### src/rtl/cpu_pkg.sv
// Shared CPU definitions for the fetch front end.
//   INST_W / ADDR_W    : instruction and address widths
//   RESET_PC_DEFAULT   : default boot PC
//   NOP_INST           : word presented on id_inst when nothing is buffered
//   fetch_bundle_t     : {inst, pc} pair handed from fetch to decode
package cpu_pkg;

    localparam int unsigned INST_W = 32;
    localparam int unsigned ADDR_W = 32;

    localparam logic [ADDR_W-1:0] RESET_PC_DEFAULT = 32'hBFC0_0000;
    localparam logic [INST_W-1:0] NOP_INST         = 32'h0000_0000;

    typedef struct packed {
        logic [INST_W-1:0] inst;
        logic [ADDR_W-1:0] pc;
    } fetch_bundle_t;

endpackage

### src/rtl/fetch_fifo.sv
// Synchronous FIFO of fetch bundles. Used both as the instruction buffer and as
// the queue that carries each outstanding request's PC.
//   clk, rst   : clock, asynchronous active-high reset
//   clear      : drop all entries (dominates push/pop)
//   push       : write push_data
//   pop        : discard head (ignored when empty)
//   head       : oldest entry, valid when !empty
//   count      : number of stored entries
//   full/empty : status flags
// DEPTH need not be a power of two; pointers wrap explicitly.
module fetch_fifo
    import cpu_pkg::*;
#(
    parameter int unsigned DEPTH = 2,
    localparam int unsigned CNT_W = $clog2(DEPTH + 1)
) (
    input  logic             clk,
    input  logic             rst,
    input  logic             clear,
    input  logic             push,
    input  fetch_bundle_t    push_data,
    input  logic             pop,
    output fetch_bundle_t    head,
    output logic [CNT_W-1:0] count,
    output logic             full,
    output logic             empty
);

    localparam int unsigned PTR_W = (DEPTH > 1) ? $clog2(DEPTH) : 1;

    fetch_bundle_t    mem_q [DEPTH];
    logic [PTR_W-1:0] wr_ptr_q, wr_ptr_d;
    logic [PTR_W-1:0] rd_ptr_q, rd_ptr_d;
    logic [CNT_W-1:0] count_q, count_d;
    logic             do_push;
    logic             do_pop;

    function automatic logic [PTR_W-1:0] ptr_inc(input logic [PTR_W-1:0] ptr);
        if (ptr == PTR_W'(DEPTH - 1)) begin
            return '0;
        end
        return ptr + PTR_W'(1);
    endfunction

    assign empty   = (count_q == '0);
    assign full    = (count_q == CNT_W'(DEPTH));
    assign count   = count_q;
    assign head    = mem_q[rd_ptr_q];
    assign do_push = push && !clear;
    assign do_pop  = pop && !clear && !empty;

    always_comb begin
        wr_ptr_d = wr_ptr_q;
        rd_ptr_d = rd_ptr_q;
        count_d  = count_q;
        if (clear) begin
            wr_ptr_d = '0;
            rd_ptr_d = '0;
            count_d  = '0;
        end else begin
            if (do_push) begin
                wr_ptr_d = ptr_inc(wr_ptr_q);
            end
            if (do_pop) begin
                rd_ptr_d = ptr_inc(rd_ptr_q);
            end
            count_d = count_q + CNT_W'(do_push) - CNT_W'(do_pop);
        end
    end

    always_ff @(posedge clk or posedge rst) begin
        if (rst) begin
            wr_ptr_q <= '0;
            rd_ptr_q <= '0;
            count_q  <= '0;
        end else begin
            wr_ptr_q <= wr_ptr_d;
            rd_ptr_q <= rd_ptr_d;
            count_q  <= count_d;
        end
    end

    // Storage carries no reset; occupancy is tracked by the pointers.
    always_ff @(posedge clk) begin
        if (do_push) begin
            mem_q[wr_ptr_q] <= push_data;
        end
    end

    push_overflow: assert property (@(posedge clk) disable iff (rst)
        !(do_push && full && !do_pop));

endmodule

### src/rtl/inst_fetch.sv
// Instruction fetch front end: holds the PC, issues in-order word fetches,
// buffers returned words and hands {inst, pc} to decode over valid/ready.
//   clk, rst                     : clock, asynchronous active-high reset
//   imem_req_valid/ready, addr   : fetch request channel
//   imem_rsp_valid, imem_rsp_data: in-order response channel
//   redirect_valid, redirect_pc  : single-cycle flush and new PC
//   id_valid/ready, id_inst/pc   : decode handshake
// Optional macro FETCH_BYPASS_EN: a response arriving while the buffer is
// empty is forwarded combinationally to decode in the same cycle.
module inst_fetch
    import cpu_pkg::*;
#(
    parameter logic [ADDR_W-1:0] RESET_PC        = RESET_PC_DEFAULT,
    parameter int unsigned       FIFO_DEPTH      = 2,
    parameter int unsigned       MAX_OUTSTANDING = 2
) (
    input  logic              clk,
    input  logic              rst,
    output logic              imem_req_valid,
    input  logic              imem_req_ready,
    output logic [ADDR_W-1:0] imem_addr,
    input  logic              imem_rsp_valid,
    input  logic [INST_W-1:0] imem_rsp_data,
    input  logic              redirect_valid,
    input  logic [ADDR_W-1:0] redirect_pc,
    output logic              id_valid,
    input  logic              id_ready,
    output logic [INST_W-1:0] id_inst,
    output logic [ADDR_W-1:0] id_pc
);

    localparam int unsigned CNT_W = $clog2(FIFO_DEPTH + 1);
    localparam int unsigned OUT_W = $clog2(MAX_OUTSTANDING + 1);
    localparam int unsigned SUM_W = CNT_W + 1;

    logic [ADDR_W-1:0] pc_q, pc_d;
    logic [OUT_W-1:0]  outstanding_q, outstanding_d;
    logic [OUT_W-1:0]  drop_q, drop_d;

    fetch_bundle_t     fifo_head;
    logic [CNT_W-1:0]  fifo_count;
    logic              fifo_full, fifo_empty, fifo_push, fifo_pop;

    fetch_bundle_t     pcq_head;
    logic [OUT_W-1:0]  pcq_count;
    logic              pcq_full, pcq_empty;

    logic [SUM_W-1:0]  in_flight;
    logic              accept;
    logic              rsp_keep;
    logic              bypass;

    // Words already buffered plus words still owed by memory that will be kept.
    assign in_flight = SUM_W'(fifo_count) + SUM_W'(outstanding_q) - SUM_W'(drop_q);

    assign imem_req_valid = !rst && !redirect_valid &&
                            (outstanding_q < OUT_W'(MAX_OUTSTANDING)) &&
                            (in_flight < SUM_W'(FIFO_DEPTH));
    assign imem_addr      = pc_q;
    assign accept         = imem_req_valid && imem_req_ready;

    // A response is kept only if it belongs to the current fetch stream.
    assign rsp_keep = imem_rsp_valid && (drop_q == '0) && !redirect_valid;

`ifdef FETCH_BYPASS_EN
    assign bypass = !rst && fifo_empty && rsp_keep;
`else
    assign bypass = 1'b0;
`endif

    assign id_valid  = !rst && !redirect_valid && (!fifo_empty || bypass);
    assign fifo_pop  = id_valid && id_ready && !fifo_empty;
    assign fifo_push = rsp_keep && !(bypass && id_ready);

    always_comb begin
        id_inst = NOP_INST;
        id_pc   = pc_q;
        if (bypass) begin
            id_inst = imem_rsp_data;
            id_pc   = pcq_head.pc;
        end else if (!fifo_empty) begin
            id_inst = fifo_head.inst;
            id_pc   = fifo_head.pc;
        end
    end

    always_comb begin
        pc_d          = pc_q;
        outstanding_d = outstanding_q + OUT_W'(accept) - OUT_W'(imem_rsp_valid);
        drop_d        = drop_q;
        if (redirect_valid) begin
            pc_d   = {redirect_pc[ADDR_W-1:2], 2'b00};
            // Everything still owed after this cycle's response belongs to the old stream.
            drop_d = outstanding_q - OUT_W'(imem_rsp_valid);
        end else begin
            if (accept) begin
                pc_d = pc_q + 32'd4;
            end
            if (imem_rsp_valid && (drop_q != '0)) begin
                drop_d = drop_q - OUT_W'(1);
            end
        end
    end

    always_ff @(posedge clk or posedge rst) begin
        if (rst) begin
            pc_q          <= RESET_PC;
            outstanding_q <= '0;
            drop_q        <= '0;
        end else begin
            pc_q          <= pc_d;
            outstanding_q <= outstanding_d;
            drop_q        <= drop_d;
        end
    end

    fetch_fifo #(
        .DEPTH (FIFO_DEPTH)
    ) u_inst_buf (
        .clk       (clk),
        .rst       (rst),
        .clear     (redirect_valid),
        .push      (fifo_push),
        .push_data ('{inst: imem_rsp_data, pc: pcq_head.pc}),
        .pop       (fifo_pop),
        .head      (fifo_head),
        .count     (fifo_count),
        .full      (fifo_full),
        .empty     (fifo_empty)
    );

    // Holds the PC of every kept request; dropped responses never had an entry.
    fetch_fifo #(
        .DEPTH (MAX_OUTSTANDING)
    ) u_pc_queue (
        .clk       (clk),
        .rst       (rst),
        .clear     (redirect_valid),
        .push      (accept),
        .push_data ('{inst: NOP_INST, pc: pc_q}),
        .pop       (rsp_keep),
        .head      (pcq_head),
        .count     (pcq_count),
        .full      (pcq_full),
        .empty     (pcq_empty)
    );

    logic unused_sink;
    assign unused_sink = ^{pcq_head.inst, pcq_count, pcq_full, pcq_empty, fifo_full,
                           redirect_pc[1:0]};

endmodule

### config.mk
export PLATFORM = ihp-sg13g2
export DESIGN_NAME = inst_fetch
export DESIGN_NICKNAME = d
export VERILOG_FILES = /design/src/rtl/cpu_pkg.sv /design/src/rtl/fetch_fifo.sv /design/src/rtl/inst_fetch.sv
export SDC_FILE = /design/constraint.sdc
export NUM_CORES = 1
export LEC_CHECK = 0
export BUFFER_PORTS_ARGS = -buffer_cell sg13g2_buf_1
export CAP_MARGIN = 20
export CORE_ASPECT_RATIO = 1.1
export CORE_MARGIN = 30
export CORE_UTILIZATION = 45
export CTS_BUF_LIST = sg13g2_buf_2 sg13g2_buf_4 sg13g2_buf_8
export CTS_CLUSTER_DIAMETER = 40
export CTS_CLUSTER_SIZE = 4
export DETAILED_ROUTE_END_ITERATION = 8
export GPL_ROUTABILITY_DRIVEN = 0
export PLACE_DENSITY = 0.69
export SYNTH_ARGS = -nofsm -noshare
export SYNTH_HDL_FRONTEND = slang
export SYNTH_SLANG_ARGS = --single-unit
export TNS_END_PERCENT = 5
### constraint.sdc
create_clock -name clk -period 1.6 [get_ports clk]
set_input_delay 0.24 -clock clk [delete_from_list [all_inputs] [get_ports clk]]
set_output_delay 0.24 -clock clk [all_outputs]
set_load 0.01 [all_outputs]
==> summary.json, run 1 <==
{
  "max_slew_headroom": {"value": 0.862},
  "netlist_top_cells_count": {"value": "sg13g2_dfrbpq_1 (226), sg13g2_a21oi_1 (171), sg13g2_nand2_1 (110)"},
  "synth-seq-area-share": {"value": 0.550},
  "cts-root-buf": {"value": "sg13g2_buf_8"},
  "violations": {"value": "max-fanout violations"},
  "clock_latency": {"value": 320, "unit": "ps"},
  "drv_fanout": {"value": 1},
  "nets": {"value": 1684},
  "synthesis.area_per_instance": {"value": 17.8, "unit": "µm²"},
  "synth-compound-area-share": {"value": 0.121},
  "n_antenna_cell": {"value": 0},
  "post_synth_mux_area_share": {"value": 0.0974},
  "timing_max_transition_violations_final": {"value": 0},
  "drv_cap": {"value": 0},
  "worst_pin_slew": {"value": 347, "unit": "ps"},
  "worst_hold_path_type": {"value": "input pin to register"},
  "comb_power_share": {"value": 0.188},
  "final-setup-viol-count": {"value": 0},
  "remaining_drc_errors": {"value": 0},
  "final_setup_skew": {"value": 9.40, "unit": "ps"},
  "post_synth_main_area_contributors": {"value": "sg13g2_dfrbpq_1 (55%), sg13g2_mux2_1 (9.7%), sg13g2_a21oi_1 (7.7%)"},
  "dp_worst_setup_slack": {"value": 27.3, "unit": "ps"},
  "fp.coreArea": {"value": 44100, "unit": "µm²"},
  "synth_comb_area_leader": {"value": "simple AND/OR/NAND/NOR gates"},
  "cellInternalPower": {"value": 15.8, "unit": "mW"},
  "dp.cells": {"value": 1529},
  "globalRouteOverflowTotal": {"value": 0},
  "synthSimpleGateAreaFrac": {"value": 0.155},
  "dominantRegCellSynth": {"value": "sg13g2_dfrbpq_1"},
  "layout-drive-gt1-share": {"value": 0.0960},
  "post-dp-hpwl": {"value": 33000, "unit": "µm"},
  "top_area_cell_type_share_of_the_netlist_area": {"value": 0.550},
  "wire_per_inst": {"value": 25.9, "unit": "µm"},
  "number_of_distinct_library_cell_variants_in_the_gate_level_netlist_after_synthesis": {"value": 33},
  "finalCoreUtilization": {"value": 0.570},
  "worst_path_largest_cell_delay": {"value": 200, "unit": "ps"},
  "hold_slack": {"value": 79.8, "unit": "ps"},
  "fp.dieH": {"value": 282, "unit": "µm"},
  "seq_power_share": {"value": 0.537},
  "powerDensity": {"value": 806, "unit": "nW/µm²"},
  "syn_area": {"value": 20100, "unit": "µm²"},
  "period_needed": {"value": 1540, "unit": "ps"},
  "port_buffers": {"value": 161},
  "cts_max_path_bufs": {"value": 3},
  "dpl_cell_area": {"value": 22900, "unit": "µm²"},
  "cpLargestDelayFamily": {"value": "buffers and inverters"},
  "pin_count": {"value": 168},
  "tritoncts": {"value": "done"},
  "synth_area_leader": {"value": "sg13g2_dfrbpq_1"},
  "crit_required": {"value": 1360, "unit": "ps"},
  "postRouteWirelength": {"value": 42000, "unit": "µm"},
  "routed_via_density": {"value": 5.55},
  "p_leak": {"value": 1330, "unit": "nW"},
  "floorplan.die_area": {"value": 73700, "unit": "µm²"},
  "initial_utilization": {"value": 0.456},
  "netlist_instances": {"value": 1130},
  "timing.critical_path.mode_cell": {"value": "sg13g2_buf_4"},
  "fin_hold_viols": {"value": 0},
  "vdd_drop_max": {"value": 10.2, "unit": "mV"},
  "flow.area_growth_from_synthesis": {"value": 24.8, "unit": "%"},
  "worstSetupPathType": {"value": "register to primary output"},
  "timing.critical_path.slowest_stage_cell": {"value": "sg13g2_dfrbpq_2"},
  "grt_setup_unrepaired": {"value": "yes"},
  "ys_warn_count": {"value": 1},
  "initial_antenna_violation_count": {"value": 0},
  "switching_power": {"value": 4.48, "unit": "mW"},
  "dieWidth": {"value": 262, "unit": "µm"},
  "post-synth-top-count-cell": {"value": "sg13g2_dfrbpq_1"},
  "h_tree_levels": {"value": 4},
  "vias": {"value": 9014},
  "max_clock_freq": {"value": 651, "unit": "MHz"},
  "worst_setup_hold_path_clk_slew": {"value": 20, "unit": "ps"},
  "timing.critical_path.to_type": {"value": "primary output"},
  "grt_first_pass_wirelength": {"value": 63600, "unit": "µm"},
  "fin_crit_sh": {"value": 0.960},
  "post-route-cell-area": {"value": 25100, "unit": "µm²"},
  "dr.first_iter.drc_count": {"value": 349},
  "grt_max_degree": {"value": 17},
  "cp_cell_sequence": {"value": "nor2_2, buf_8, buf_4, buf_4, buf_4, nor2_1, a21oi_1, buf_2"},
  "worst-path-max-fanout": {"value": 8},
  "tritoncts.num_buffers": {"value": 76},
  "vias_in_the_first_global_route": {"value": 9413},
  "critPathBufInv": {"value": 5},
  "outcome": {"value": "finished with violations"},
  "drt.antenna.violating_nets": {"value": 0},
  "timing.critical_path.arrival": {"value": 1300, "unit": "ps"},
  "global_route.usage.total": {"value": 0.0736},
  "synth_xor_xnor_area_share": {"value": 0.0180},
  "final_non_filler_cells": {"value": 1625},
  "floorplan.tapcells": {"value": 0},
  "share_of_total_power_in_the_clock_network": {"value": 0.275},
  "synth-seq-cells": {"value": 226},
  "hold_buffers": {"value": 0},
  "finalWorstSetupSlack": {"value": 63.7, "unit": "ps"},
  "drt-pass1-iter-count": {"value": 5},
  "critical_path.startpoint_type": {"value": "register"},
  "placementRows": {"value": 58},
  "p_sw_frac": {"value": 0.222},
  "cts_sinks": {"value": 226}
}
cell families after synthesis:
family	after synthesis
other cells	2
simple gates	370
flops	226
compound gates	265
buf+inv	134
xor+xnor	25
mux	108
power by group through the flow:
stage / Combinational (mW) / Sequential, mW / Clock [mW]
2_1_floorplan: 2.63 / 10.7 / 0
3_3_place_gp: 3.56 / 10.9 / 0
3_5_place_dp: 3.64 / 10.9 / 0
4_1_cts: 3.78 / 10.9 / 5.62
5_1_grt: 4.25 / 11.0 / 5.90
6_report: 3.80 / 10.9 / 5.57
registers in the layout, indices dropped and copies added, names as in the netlist, 2 cells and up:
register / cells
u_pc_queue.count: 2
u_inst_buf.mem_q: 124
u_pc_queue.mem_q: 60
imem_addr: 30
outstanding_q: 2
u_inst_buf.count: 2
drop_q: 2
worst reg2reg max path, stage delays in order, from the launching register on:
cell	delay, ps
sg13g2_dfrbpq_2	210
sg13g2_nor2_2	50
sg13g2_buf_1	80
sg13g2_a21oi_1	160
sg13g2_and4_1	230
sg13g2_buf_1	160
sg13g2_nand2_1	110
sg13g2_buf_1	150
sg13g2_or4_1	210
sg13g2_nand3b_1	40
per-layer routing:
layer	vias to the layer above	global-route usage	wire length, µm
Metal5	-	0	25
Metal4	4	0.00121	729
Metal3	148	0.129	20200
Metal2	4045	0.168	21000
Metal1	4817	-	-
what timing repair did:
action	in CTS	in global routing
setup buffers	4	3
resized for setup	22	23
setup endpoints to repair	59	50
pin swaps	1	6
final cells by class:
class | instances | area [µm²]
Clock buffer | 81 | 1910
Clock inverter | 8 | 47.2
Fill cell | 2380 | 19000
Inverter | 26 | 143
Multi-Input combinational cell | 768 | 7890
Sequential cell | 226 | 11100
Tie cell | 188 | 1360
Timing Repair Buffer | 328 | 2680
layout by cell type (no fill, tap or decap), types with 4 or more instances in the layout:
master,count
sg13g2_nor2_1,96
sg13g2_and4_1,5
sg13g2_xor2_1,5
sg13g2_mux2_1,108
sg13g2_nor4_1,12
sg13g2_buf_8,88
sg13g2_dfrbpq_1,222
sg13g2_inv_1,31
sg13g2_dfrbpq_2,4
sg13g2_buf_1,267
sg13g2_buf_4,16
sg13g2_nor2b_1,49
sg13g2_nand2b_1,40
sg13g2_buf_2,38
sg13g2_o21ai_1,77
sg13g2_nor3_1,11
sg13g2_nand2_1,110
sg13g2_nand3b_1,4
sg13g2_tiehi,184
sg13g2_xnor2_1,20
sg13g2_nand4_1,16
sg13g2_a22oi_1,14
sg13g2_tielo,4
sg13g2_a21oi_1,171
sg13g2_nand3_1,13
stage by stage:
stage | TNS (ps) | total power, mW
4_1_cts | 0 | 20.3
6_report | 0 | 20.2
3_5_place_dp | 0 | 14.6
2_1_floorplan | 0 | 13.3
3_3_place_gp | 0 | 14.4
5_1_grt | -196 | 21.2
path summary, 6_finish.rpt:
check	start	endpoint	slack, ps	depth (start not counted)
max	u_inst_buf.count[0]$_DFF_PP0_	id_pc[5]	60	8
min	redirect_pc[20]	imem_addr[20]$_DFFE_PP0P_	80	3
max reg2reg	u_inst_buf.count[0]$_DFF_PP0_	imem_addr[12]$_DFFE_PP0P_	70	9
min reg2reg	u_pc_queue.mem_q[0][14]$_DFFE_PP_	u_pc_queue.mem_q[0][14]$_DFFE_PP_	280	2
max in group asynchronous	rst	imem_addr[7]$_DFFE_PP0P_	730	5
min in group asynchronous	rst	u_inst_buf.rd_ptr_q$_DFFE_PP0P_	390	3
Power figures use the tool's default switching activity.
==> run 2, diff against run 1 <==
--- a/config.mk
+++ b/config.mk
@@ -12,10 +12,11 @@
 export CORE_UTILIZATION = 45
 export CTS_BUF_LIST = sg13g2_buf_2 sg13g2_buf_4 sg13g2_buf_8
 export CTS_CLUSTER_DIAMETER = 40
-export CTS_CLUSTER_SIZE = 4
+export CTS_CLUSTER_SIZE = 8
 export DETAILED_ROUTE_END_ITERATION = 8
 export GPL_ROUTABILITY_DRIVEN = 0
-export PLACE_DENSITY = 0.69
+export PLACE_DENSITY = 0.67
+export SETUP_SLACK_MARGIN = 0.4
 export SYNTH_ARGS = -nofsm -noshare
 export SYNTH_HDL_FRONTEND = slang
 export SYNTH_SLANG_ARGS = --single-unit
==> constraint.sdc (replaced) <==
create_clock -name clk -period 1.42 [get_ports clk]
set_input_delay 0.213 -clock clk [delete_from_list [all_inputs] [get_ports clk]]
set_output_delay 0.213 -clock clk [all_outputs]
set_load 0.01 [all_outputs]
==> run 2 against run 1 <==
Highest routed layer is now Metal4. Critical path depth rose by 3. The flow finishes with violations (negative setup slack). Sequential power rose by 13%. Setup slack got worse by 120 ps. Register-to-register slack got worse by 130 ps. Power rose by 18%. Final area rose by 16%. Global-route usage rose by 0.37 points. Critical endpoint is now u_pc_queue.mem_q[0][15]$_DFFE_PP_.
==> summary.json, run 2 (synthesis results as in run 1) <==
{
  "placementRows": {"value": 58, "change": "unchanged"},
  "crit_required": {"value": 1590, "unit": "ps", "change": "was 1360 ps"},
  "metal3_length": {"value": 20700, "unit": "µm", "change": "was 20200 µm"},
  "post-route-cell-area": {"value": 29200, "unit": "µm²", "change": "was 25100 µm²"},
  "worst_pin_slew": {"value": 259, "unit": "ps", "change": "was 347 ps"},
  "drt-pass1-iter-count": {"value": 4, "change": "was 5"},
  "final_setup_skew": {"value": 11.5, "unit": "ps", "change": "was 9.40 ps"},
  "clock_latency": {"value": 290, "unit": "ps", "change": "was 320 ps"},
  "dr.first_iter.drc_count": {"value": 366, "change": "was 349"},
  "period_needed": {"value": 1480, "unit": "ps"},
  "cp_cell_sequence": {"value": "nor2b_2, mux2_1, xor2_1, buf_1, buf_1, buf_2, nand3b_1, buf_2, buf_8, buf_16, mux2_1", "change": "was nor2_2, buf_8, buf_4, buf_4, buf_4, nor2_1, a21oi_1, buf_2"},
  "cellInternalPower": {"value": 18.2, "unit": "mW", "change": "was 15.8 mW"},
  "worst_setup_hold_path_clk_slew": {"value": 30, "unit": "ps", "change": "was 20 ps"},
  "vdd_drop_max": {"value": 18.3, "unit": "mV", "change": "was 10.2 mV"},
  "powerDensity": {"value": 816, "unit": "nW/µm²", "change": "was 806 nW/µm²"},
  "vias_in_the_first_global_route": {"value": 9608, "change": "was 9413"},
  "vias": {"value": 9160, "change": "was 9014"},
  "fin_crit_sh": {"value": 1.04},
  "drv_cap": {"value": 0, "change": "unchanged"},
  "flow.area_growth_from_synthesis": {"value": 45.0, "unit": "%", "change": "was 24.8%"},
  "multi_input_comb_area": {"value": 8810, "unit": "µm²", "change": "was 7890 µm²"},
  "timing.critical_path.to_type": {"value": "register", "change": "was primary output"},
  "cts_sinks": {"value": 226, "change": "unchanged"},
  "postRouteWirelength": {"value": 44700, "unit": "µm", "change": "was 42000 µm"},
  "remaining_drc_errors": {"value": 0, "change": "unchanged"},
  "grt_setup_unrepaired": {"value": "yes", "change": "unchanged"},
  "fp.coreArea": {"value": 44100, "unit": "µm²", "change": "unchanged"},
  "switching_power": {"value": 5.61, "unit": "mW", "change": "was 4.48 mW"},
  "finalCoreUtilization": {"value": 0.662, "change": "was 0.570"},
  "p_leak": {"value": 1210, "unit": "nW", "change": "was 1330 nW"},
  "timing_max_transition_violations_final": {"value": 0, "change": "unchanged"},
  "globalRouteOverflowTotal": {"value": 0, "change": "unchanged"},
  "hold_buffers": {"value": 0, "change": "unchanged"},
  "finalWorstSetupSlack": {"value": -60.4, "unit": "ps", "change": "was 63.7 ps"},
  "worst-path-max-fanout": {"value": 8, "change": "unchanged"},
  "n_antenna_cell": {"value": 0, "change": "unchanged"},
  "cts_max_path_bufs": {"value": 3, "change": "unchanged"},
  "metal2_length": {"value": 23200, "unit": "µm", "change": "was 21000 µm"},
  "max_flop_register": {"value": "u_inst_buf.mem_q", "change": "unchanged"},
  "worstSetupPathType": {"value": "register to register", "change": "was register to primary output"},
  "nets": {"value": 1711, "change": "was 1684"},
  "grt_first_pass_wirelength": {"value": 67300, "unit": "µm", "change": "was 63600 µm"},
  "timing.critical_path.slowest_stage_cell": {"value": "sg13g2_dfrbpq_2", "change": "unchanged"},
  "floorplan.tapcells": {"value": 0, "change": "unchanged"},
  "drv_fanout": {"value": 0, "change": "was 1"},
  "global_route.usage.total": {"value": 0.0773, "change": "was 0.0736"},
  "dpl_cell_area": {"value": 23200, "unit": "µm²", "change": "was 22900 µm²"},
  "outcome": {"value": "finished with violations", "change": "unchanged"},
  "final_cell_mix": {"value": "sg13g2_dfrbpq_1 (204), sg13g2_tiehi (184), sg13g2_buf_1 (173)", "change": "was sg13g2_buf_1 (267), sg13g2_dfrbpq_1 (222), sg13g2_tiehi (184)"},
  "worst_path_largest_cell_delay": {"value": 190, "unit": "ps", "change": "was 200 ps"},
  "h_tree_levels": {"value": 3, "change": "was 4"},
  "hold_slack": {"value": 84.0, "unit": "ps", "change": "was 79.8 ps"},
  "pin_count": {"value": 168, "change": "unchanged"},
  "final_common_cell": {"value": "sg13g2_dfrbpq_1", "change": "was sg13g2_buf_1"},
  "initial_antenna_violation_count": {"value": 0, "change": "unchanged"},
  "violations": {"value": "negative setup slack", "change": "was max-fanout violations"},
  "max_clock_freq": {"value": 676, "unit": "MHz"},
  "tritoncts": {"value": "done", "change": "unchanged"},
  "share_of_total_power_in_the_clock_network": {"value": 0.221, "change": "was 0.275"},
  "tritoncts.num_buffers": {"value": 55, "change": "was 76"},
  "initial_utilization": {"value": 0.456, "change": "unchanged"},
  "seqCellArea": {"value": 11100, "unit": "µm²", "change": "about the same"},
  "p_sw_frac": {"value": 0.236, "change": "was 0.222"},
  "comb_power_share": {"value": 0.260, "change": "was 0.188"},
  "wire_per_inst": {"value": 26.7, "unit": "µm", "change": "was 25.9 µm"},
  "post-dp-hpwl": {"value": 32900, "unit": "µm", "change": "was 33000 µm"},
  "grt_max_degree": {"value": 9, "change": "was 17"},
  "filler_cell_count": {"value": 2028, "change": "was 2380"},
  "critical_path.startpoint_type": {"value": "register", "change": "unchanged"},
  "cts-root-buf": {"value": "sg13g2_buf_8", "change": "unchanged"},
  "port_buffers": {"value": 161, "change": "unchanged"},
  "fin_hold_viols": {"value": 0, "change": "unchanged"},
  "routed_via_density": {"value": 5.47, "change": "was 5.55"},
  "fp.dieH": {"value": 282, "unit": "µm", "change": "unchanged"},
  "worst_hold_path_type": {"value": "input pin to register", "change": "unchanged"},
  "largest_reg_flops": {"value": 124, "change": "unchanged"},
  "max_slew_headroom": {"value": 0.897, "change": "was 0.862"},
  "final-setup-viol-count": {"value": 26, "change": "was 0"},
  "layout-drive-gt1-share": {"value": 0.300, "change": "was 0.0960"},
  "drt.antenna.violating_nets": {"value": 0, "change": "unchanged"},
  "dieWidth": {"value": 262, "unit": "µm", "change": "unchanged"},
  "seq_power_share": {"value": 0.518, "change": "was 0.537"},
  "timing.critical_path.arrival": {"value": 1650, "unit": "ps", "change": "was 1300 ps"},
  "wl_metal4": {"value": 805, "unit": "µm", "change": "was 729 µm"},
  "floorplan.die_area": {"value": 73700, "unit": "µm²", "change": "unchanged"}
}
## run 2: per-layer routing
layer,share of wire,vias to the layer above,GRT usage
Metal4,0.018,0,0.00265
Metal2,0.52,4145,0.180
Metal1,-,4902,-
Metal5,0,-,0
Metal3,0.46,113,0.131
## run 2: cell type report
class,instances,share of cell area
Clock buffer,63,0.0499
Sequential cell,226,0.381
Timing Repair Buffer,376,0.209
Tie cell,188,0.0468
Multi-Input combinational cell,768,0.302
Inverter,26,0.00516
Clock inverter,27,0.00665
## run 2: power groups by stage
stage          Sequential, mW  Combinational [mW]  Clock, mW
2_1_floorplan            12.1                3.03          0
3_3_place_gp             12.2                4.10          0
3_5_place_dp             12.3                4.19          0
4_1_cts                  12.3                5.89       5.30
5_1_grt                  12.5                6.74       5.60
6_report                 12.3                6.20       5.27
## run 2: through the flow
stage	std cells	TNS [ps]	total power [mW]	setup slack, ps
2_1_floorplan	1316	0	15.1	48.8
3_3_place_gp	1544	0	16.3	32.1
3_5_place_dp	1544	-79.9	16.5	-19.5
4_1_cts	1648	-24.8	23.5	-24.8
5_1_grt	1674	-5020	24.8	-131
6_report	1674	-644	23.8	-60.4
## run 2: critical path, delay by kind of cell, from the launching register on
family	cells	cell delay [ps]
buffers and inverters	6	510
and+or+nand+nor	2	230
muxes	2	270
xor gates and xnor gates	1	140
DFF	1	190
## run 2: what timing repair did
action,4_1_cts,5_1_grt
hold endpoints to repair,0,0
setup buffers,14,26
setup endpoints to repair,298,302
gates resized for setup,510,66
pin swaps,131,44
## run 2: final timing paths
path	start	endpoint	slack [ps]	depth (start not counted)
min reg2reg	u_pc_queue.mem_q[0][14]$_DFFE_PP_	u_pc_queue.mem_q[0][14]$_DFFE_PP_	280	2
max	outstanding_q[0]$_DFF_PP0_	u_pc_queue.mem_q[0][15]$_DFFE_PP_	-60	11
max reg2reg	outstanding_q[0]$_DFF_PP0_	u_pc_queue.mem_q[0][15]$_DFFE_PP_	-60	11
min	redirect_pc[6]	imem_addr[6]$_DFFE_PP0P_	80	3
min in group asynchronous	rst	imem_addr[15]$_DFFE_PP0P_	260	3
max in group asynchronous	rst	drop_q[0]$_DFFE_PP0P_	610	5
